## src/rtl/bsk_cmd_pkg.sv

```systemverilog
// Shared types and sizing helpers for the command qualification stage.
package bsk_cmd_pkg;

  localparam int MAX_CH = 32;

  typedef enum logic [2:0] {
    WAIT_LOW = 3'd0,
    IDLE     = 3'd1,
    CONFIRM  = 3'd2,
    ACTIVE   = 3'd3,
    RELEASE  = 3'd4
  } ch_state_e;

  // Counter width able to hold the larger of the two duration limits.
  function automatic int cnt_w(input int confirm_cycles, input int release_cycles);
    int m;
    m = (confirm_cycles > release_cycles) ? confirm_cycles : release_cycles;
    return $clog2(m + 1);
  endfunction

endpackage

```

## src/rtl/cmd_confirm_if.sv

```systemverilog
// Command/event bundle between the filter front end and the control logic.
interface cmd_confirm_if #(
  parameter int N_CH = 8
);
  logic [N_CH-1:0] cmd_in;
  logic            evt_clr;
  logic [N_CH-1:0] evt_clr_mask;
  logic [N_CH-1:0] cmd_out;
  logic [N_CH-1:0] evt;
  logic            irq;
  logic            err_multi;

  modport master (
    output cmd_in, evt_clr, evt_clr_mask,
    input  cmd_out, evt, irq, err_multi
  );

  modport slave (
    input  cmd_in, evt_clr, evt_clr_mask,
    output cmd_out, evt, irq, err_multi
  );
endinterface

```

## src/rtl/cmd_confirm_ch.sv

```systemverilog
// One command channel: minimum-duration confirm on assert and release,
// with a WAIT_LOW state that ignores the input until its first low sample.
module cmd_confirm_ch
  import bsk_cmd_pkg::*;
#(
  parameter int CONFIRM_CYCLES = 4,
  parameter int RELEASE_CYCLES = 4
) (
  input  logic clk,
  input  logic aclr_n,
  input  logic cmd,
  output logic active,
  output logic enter
);

  localparam int CNT_W = cnt_w(CONFIRM_CYCLES, RELEASE_CYCLES);
  localparam logic [CNT_W-1:0] CNT_MAX   = '1;
  localparam logic [CNT_W-1:0] CONF_LAST = CNT_W'(CONFIRM_CYCLES - 1);
  localparam logic [CNT_W-1:0] REL_LAST  = CNT_W'(RELEASE_CYCLES - 1);

  ch_state_e        state_q, state_d;
  logic [CNT_W-1:0] cnt_q, cnt_d;

  // NOTE: sequential state uses non-blocking assignments so every register
  // samples the pre-edge values regardless of process ordering.
  always_ff @(posedge clk or negedge aclr_n) begin
    if (!aclr_n) begin
      state_q <= WAIT_LOW;
      cnt_q   <= '0;
    end else begin
      state_q <= state_d;
      cnt_q   <= cnt_d;
    end
  end

  // NOTE: defaults first so every path assigns state_d/cnt_d and no latch forms.
  always_comb begin
    state_d = state_q;
    cnt_d   = cnt_q;
    unique case (state_q)
      WAIT_LOW: if (!cmd) state_d = IDLE;
      IDLE: begin
        if (cmd) begin
          if (CONFIRM_CYCLES == 1) begin
            state_d = ACTIVE;
          end else begin
            state_d = CONFIRM;
            cnt_d   = CNT_W'(1);
          end
        end
      end
      CONFIRM: begin
        if (!cmd) begin
          state_d = IDLE;
          cnt_d   = '0;
        end else if (cnt_q == CONF_LAST) begin
          state_d = ACTIVE;
          cnt_d   = '0;
        end else if (cnt_q != CNT_MAX) begin
          cnt_d = cnt_q + 1'b1;
        end
      end
      ACTIVE: begin
        if (!cmd) begin
          if (RELEASE_CYCLES == 1) begin
            state_d = IDLE;
          end else begin
            state_d = RELEASE;
            cnt_d   = CNT_W'(1);
          end
        end
      end
      RELEASE: begin
        if (cmd) begin
          state_d = ACTIVE;
          cnt_d   = '0;
        end else if (cnt_q == REL_LAST) begin
          state_d = IDLE;
          cnt_d   = '0;
        end else if (cnt_q != CNT_MAX) begin
          cnt_d = cnt_q + 1'b1;
        end
      end
      default: begin
        state_d = WAIT_LOW;
        cnt_d   = '0;
      end
    endcase
  end

  assign active = (state_q == ACTIVE) || (state_q == RELEASE);
  // Only a fresh assertion counts; bridging a short low gap does not.
  assign enter  = ((state_q == IDLE) || (state_q == CONFIRM)) && (state_d == ACTIVE);

endmodule

```

## src/rtl/cmd_confirm.sv

```systemverilog
// Command qualification top: N_CH confirm channels, sticky event flags, irq.
// Optional multi-command error flag enabled by CMD_CONFIRM_MULTI_ERR_EN.
module cmd_confirm
  import bsk_cmd_pkg::*;
#(
  parameter int N_CH           = 8,
  parameter int CONFIRM_CYCLES = 4,
  parameter int RELEASE_CYCLES = 4
) (
  input logic          clk,
  input logic          aclr_n,
  cmd_confirm_if.slave bus
);

  logic [N_CH-1:0] active;
  logic [N_CH-1:0] enter;
  logic [N_CH-1:0] evt_q;

  for (genvar i = 0; i < N_CH; i++) begin : g_ch
    cmd_confirm_ch #(
      .CONFIRM_CYCLES(CONFIRM_CYCLES),
      .RELEASE_CYCLES(RELEASE_CYCLES)
    ) u_ch (
      .clk   (clk),
      .aclr_n(aclr_n),
      .cmd   (bus.cmd_in[i]),
      .active(active[i]),
      .enter (enter[i])
    );
  end

  // A set on the same edge as a masked clear wins.
  always_ff @(posedge clk or negedge aclr_n) begin
    if (!aclr_n) begin
      evt_q <= '0;
    end else begin
      evt_q <= (evt_q & ~(bus.evt_clr_mask & {N_CH{bus.evt_clr}})) | enter;
    end
  end

  assign bus.cmd_out = active;
  assign bus.evt     = evt_q;
  assign bus.irq     = |evt_q;

`ifdef CMD_CONFIRM_MULTI_ERR_EN
  logic err_q;

  // x & (x-1) is nonzero exactly when two or more bits are set.
  always_ff @(posedge clk or negedge aclr_n) begin
    if (!aclr_n) begin
      err_q <= 1'b0;
    end else begin
      err_q <= |(active & (active - 1'b1));
    end
  end

  assign bus.err_multi = err_q;
`else
  assign bus.err_multi = 1'b0;
`endif

endmodule

```

## src/flat_wrapper.sv

```systemverilog
// flat-port wrapper written by rule: the top's interface ports become plain ports
module cmd_confirm_flat import bsk_cmd_pkg::*;
#(
  parameter int N_CH           = 8,
  parameter int CONFIRM_CYCLES = 4,
  parameter int RELEASE_CYCLES = 4
)
  (clk, aclr_n, bus_cmd_in, bus_evt_clr, bus_evt_clr_mask, bus_cmd_out, bus_evt, bus_irq, bus_err_multi);
  cmd_confirm_if #(.N_CH(N_CH)) bus_i ();
  input logic clk;
  input logic aclr_n;
  input wire logic [$bits(bus_i.cmd_in)-1:0] bus_cmd_in;
  input wire logic [$bits(bus_i.evt_clr)-1:0] bus_evt_clr;
  input wire logic [$bits(bus_i.evt_clr_mask)-1:0] bus_evt_clr_mask;
  output wire logic [$bits(bus_i.cmd_out)-1:0] bus_cmd_out;
  output wire logic [$bits(bus_i.evt)-1:0] bus_evt;
  output wire logic [$bits(bus_i.irq)-1:0] bus_irq;
  output wire logic [$bits(bus_i.err_multi)-1:0] bus_err_multi;
  assign bus_i.cmd_in = bus_cmd_in;
  assign bus_i.evt_clr = bus_evt_clr;
  assign bus_i.evt_clr_mask = bus_evt_clr_mask;
  assign bus_cmd_out = bus_i.cmd_out;
  assign bus_evt = bus_i.evt;
  assign bus_irq = bus_i.irq;
  assign bus_err_multi = bus_i.err_multi;
  cmd_confirm #(.N_CH(N_CH), .CONFIRM_CYCLES(CONFIRM_CYCLES), .RELEASE_CYCLES(RELEASE_CYCLES)) u_core (.clk(clk), .aclr_n(aclr_n), .bus(bus_i));
endmodule
```

## config.mk

```make
export PLATFORM = asap7
export DESIGN_NAME = cmd_confirm_flat
export DESIGN_NICKNAME = d
export VERILOG_FILES = /design/src/rtl/bsk_cmd_pkg.sv /design/src/rtl/cmd_confirm_if.sv /design/src/rtl/cmd_confirm_ch.sv /design/src/rtl/cmd_confirm.sv /design/src/flat_wrapper.sv
export SDC_FILE = /design/constraint.sdc
export NUM_CORES = 1
export LEC_CHECK = 0
export BUFFER_PORTS_ARGS = -buffer_cell BUFx2_ASAP7_75t_R
export CAP_MARGIN = 20
export CELL_PAD_IN_SITES_DETAIL_PLACEMENT = 1
export CELL_PAD_IN_SITES_GLOBAL_PLACEMENT = 2
export CORE_AREA = 3 3 19 19.2
export CORNER = WC
export CTS_CLUSTER_SIZE = 25
export DETAILED_ROUTE_END_ITERATION = 10
export DIE_AREA = 0 0 22 22.2
export PLACE_DENSITY_LB_ADDON = 0.1
export SYNTH_ARGS = -nofsm -noshare
export SYNTH_HDL_FRONTEND = slang
export SYNTH_HIERARCHICAL = 1
export SYNTH_MINIMUM_KEEP_SIZE = 0
export SYNTH_SLANG_ARGS = --single-unit
export TNS_END_PERCENT = 100
```

## constraint.sdc

```tcl
# times in ps, capacitances in fF
create_clock -name clk -period 450 [get_ports clk]
set_input_delay 22.5 -clock clk [delete_from_list [all_inputs] [get_ports clk]]
set_output_delay 22.5 -clock clk [all_outputs]
set_load 5 [all_outputs]
```

==> results by group <==
Timing
  – Worst-Margin Slew: roughly 150 ps
  – Final hold vios: 0
  – Clock skew: between 5 and 6 ps
  – Final setup fails: 0
  – Tmin final: 428.8 ps
  – Fin crit share: 0.9529
  – Pins over their slew limit: 0
  – Fmax: 2.332 GHz
  – Slew headroom: 0.5273

Final layout
  – Commonest cells after routing, fill and taps aside: BUFx2 (83), DFFASRHQNx1 (56), TIEHIx1 (56)
  – Fin util: 0.2756
  – Layout area overhead: 11.25%
  – Most common library cell in the layout ignoring fill and taps: BUFx2
  – Fraction of layout cells with a size suffix above 1: 0.4286
  – Nets: 593
  – N_diodes: 0
  – Final instance area: approximately 70 µm²

Worst setup path
  – Crit path from: u_core/g_ch[5].u_ch/state_q[1]
  – Slowest stage delay, CP: 157 ps
  – Buffers and inverters on the worst path: 1
  – Worst setup path endpoint: bus_cmd_out[5]
  – Crit Reg-Reg Endpoint: u_core/bus.evt[1]
  – Crit start category: flop
  – Setup CP Type: flop to primary output
  – CP Data Required Time: 428 ps
  – Crit path DAT: just over 400 ps
  – Critical path's top delay family: flip-flops
  – Worst R2R Setup Slack: between 80 and 90 ps
  – Critical path's slowest cell: DFFASRHQNx1
  – CP Capture Type: primary output
  – Crit path max fanout: 10
  – R2R Path Start: u_core/g_ch[1].u_ch/state_q[1]
  – Crit path cell chain: NAND2x2 > NOR2x1 > AO21x1 > BUFx2
  – Worst r2r path cells: 6
  – Critical path depth: 4

Synthesis
  – Ys Warns: about 40
  – Syn Area/Cell: between 0.1 and 0.15 µm²
  – Sequential fraction of the synthesis area: 0.3377
  – Asr flop ratio synth: 1.000
  – Top cell type's share of synthesized area: 0.3377
  – Synth top area cells: DFFASRHQNx1 (34%), OA21x2 (6.0%), AO21x1 (5.1%), OA211x2 (4.6%), AND2x2 (4.5%)
  – Synth cell types: 36
  – Cell taking the most area after synthesis: DFFASRHQNx1
  – Syn Inst Count: roughly 470
  – Mapped Area: approximately 63 µm²
  – Most used DFF post-synth: DFFASRHQNx1
  – Synth Register Bits: 56

Clocking
  – Htree depth: 2
  – Clock Sinks: 56
  – Clock Tree Root: BUFx4
  – Clock tree buffer depth: 2
  – CTS tree: built
  – Clock transition at path regs: 47 ps
  – TritonCTS Buffers: 5
  – Skew-Pair Late Insertion Delay: 88 ps

GRT
  – Largest net degree at the start of global routing: 35
  – Number of global-route vias before repair: 4109
  – Grt ovf: 0
  – First-pass GRT wire length: approximately 2100 µm
  – Tot GR Track Use: 0.03348

Pwr
  – Maximum vdd drop: 0.001823 V
  – Pwr Density: 7744 mW/mm²
  – Total power: roughly 0.54 mW
  – P_leak: 718.5 nW

Floorplanning
  – Die W: 22 µm
  – Die ar.: 488.4 µm²
  – Core area: between 200 and 300 µm²
  – Die H: 22.20 µm
  – Rows: 59
  – Initial Util: 0.2477
  – Top Ports: 37

Worst hold path
  – HP Class: input pin to flop
  – Hold path startpoint: bus_evt_clr

Placed design
  – Routability cong.: about 0.5
  – Area after DPL: ~66 µm²
  – Detailed placer's ending HPWL: 998.2 µm
  – I/O Buffers: 35

Route
  – DR vias: between 4000 and 5000
  – Remaining DRCs: 0
  – DRT Pass-1 Iters: 3
  – Routed wire length: ~1400 µm
  – WL/cell: approximately 2.0 µm
  – Via density: 6.371
  – Final antenna-violating net count: 0
  – Initial DRC count: 75

Job
  – # Max-Cap Violations: 0

Outcome
  – Outcome: finished clean
## worst register-to-register path, stage by stage, from the launching register on
cell and delay [ps]:
DFFASRHQNx1 120, BUFx3 46, BUFx2 41, INVx2 18, AND2x2 37, AND4x2 53
AO21x2 26
## flip-flops by register name (all words and copies together) (netlist names)
| name | cells |
|---|---|
| u_core/bus.evt | 8 |
| u_core/g_ch.u_ch/state_q | 24 |
| u_core/g_ch.u_ch/cnt_q | 24 |
## metrics by stage
step | std cells | setup slack (ps) | hold slack (ps) | TNS, ps
finish | 692 | 21.18 | 6.224 | 0
global route | 692 | -0.09120 | 3.000 | -0.09120
CTS | 675 | 5.503 | 3.889 | 0
detailed placement | 640 | 99.81 | 64.83 | 0
global placement | 640 | 105.4 | 65.16 | 0
floorplan | 515 | 142.5 | -5.748 | 0
## per-layer routing
layer | GRT usage | vias up | wire length, µm
M1 | - | 1755 | -
M2 | 0.07594 | 2537 | 601
M3 | 0.06427 | 95 | 658
M4 | 0.01391 | 22 | 82
M5 | 0.008834 | 0 | 36
M6 | 0 | 0 | 0
M7 | 0 | - | 0
## worst min-delay path by stage
stage | end | slack [ps] | cells after the start
global route | u_core/g_ch[5].u_ch/state_q[1] | 3 | 3
detailed placement | u_core/g_ch[7].u_ch/state_q[2] | 65 | 1
global placement | u_core/g_ch[7].u_ch/state_q[2] | 65 | 1
floorplan | u_core/bus.evt[0] | -6 | 0
finish | u_core/bus.evt[7] | 6 | 3
CTS | u_core/bus.evt[5] | 4 | 5
## synthesized netlist by cell type, types with 2 or more instances
cell,count
DFFASRHQNx1,56
INVx1,40
AO21x1,37
OA21x2,37
AND2x2,32
OR3x1,30
AND3x1,25
OA211x2,25
BUFx6f,19
NAND2x1,17
NOR2x1,16
AND4x1,10
BUFx12f,9
TIEHIx1,9
AO21x2,8
INVx2,8
OAI21x1,8
AND4x2,7
AO221x1,7
AO22x1,7
AOI22x1,7
BUFx3,7
INVx8,7
NAND2x2,7
OAI22x1,7
OR2x4,7
XOR2x2,7
AOI21x1,3
BUFx2,2
## report_power, final
part           switching [mW]  total, mW  internal (mW)
clock network          0.0379     0.0628         0.0249
logic                   0.139      0.289          0.150
registers              0.0501      0.189          0.139
## repair_timing
item | in CTS | in global routing
hold buffers | 28 | 0
endpoints found under the setup margin | 0 | 7
setup buffers | 0 | 17
endpoints found under the hold margin | 65 | 0
## kinds of logic after synthesis
group / count (synthesis) / share of synthesized area
other: 10 / 0.006959
and+or+nand+nor: 155 / 0.2334
AOI/OAI and AO/OA: 147 / 0.2570
DFF: 56 / 0.3377
xor gates and xnor gates: 7 / 0.01786
buffers and inverters: 93 / 0.1471
## cell type report
class	instances	area [µm²]
Fill cell	1392	183.8
Multi-Input combinational cell	309	31.94
Sequential cell	56	21.23
Timing Repair Buffer	89	6.678
Tap cell	118	3.441
Inverter	56	3.353
Tie cell	57	2.493
Clock buffer	7	0.7873
No activity file was read; power rests on OpenSTA's default activity.
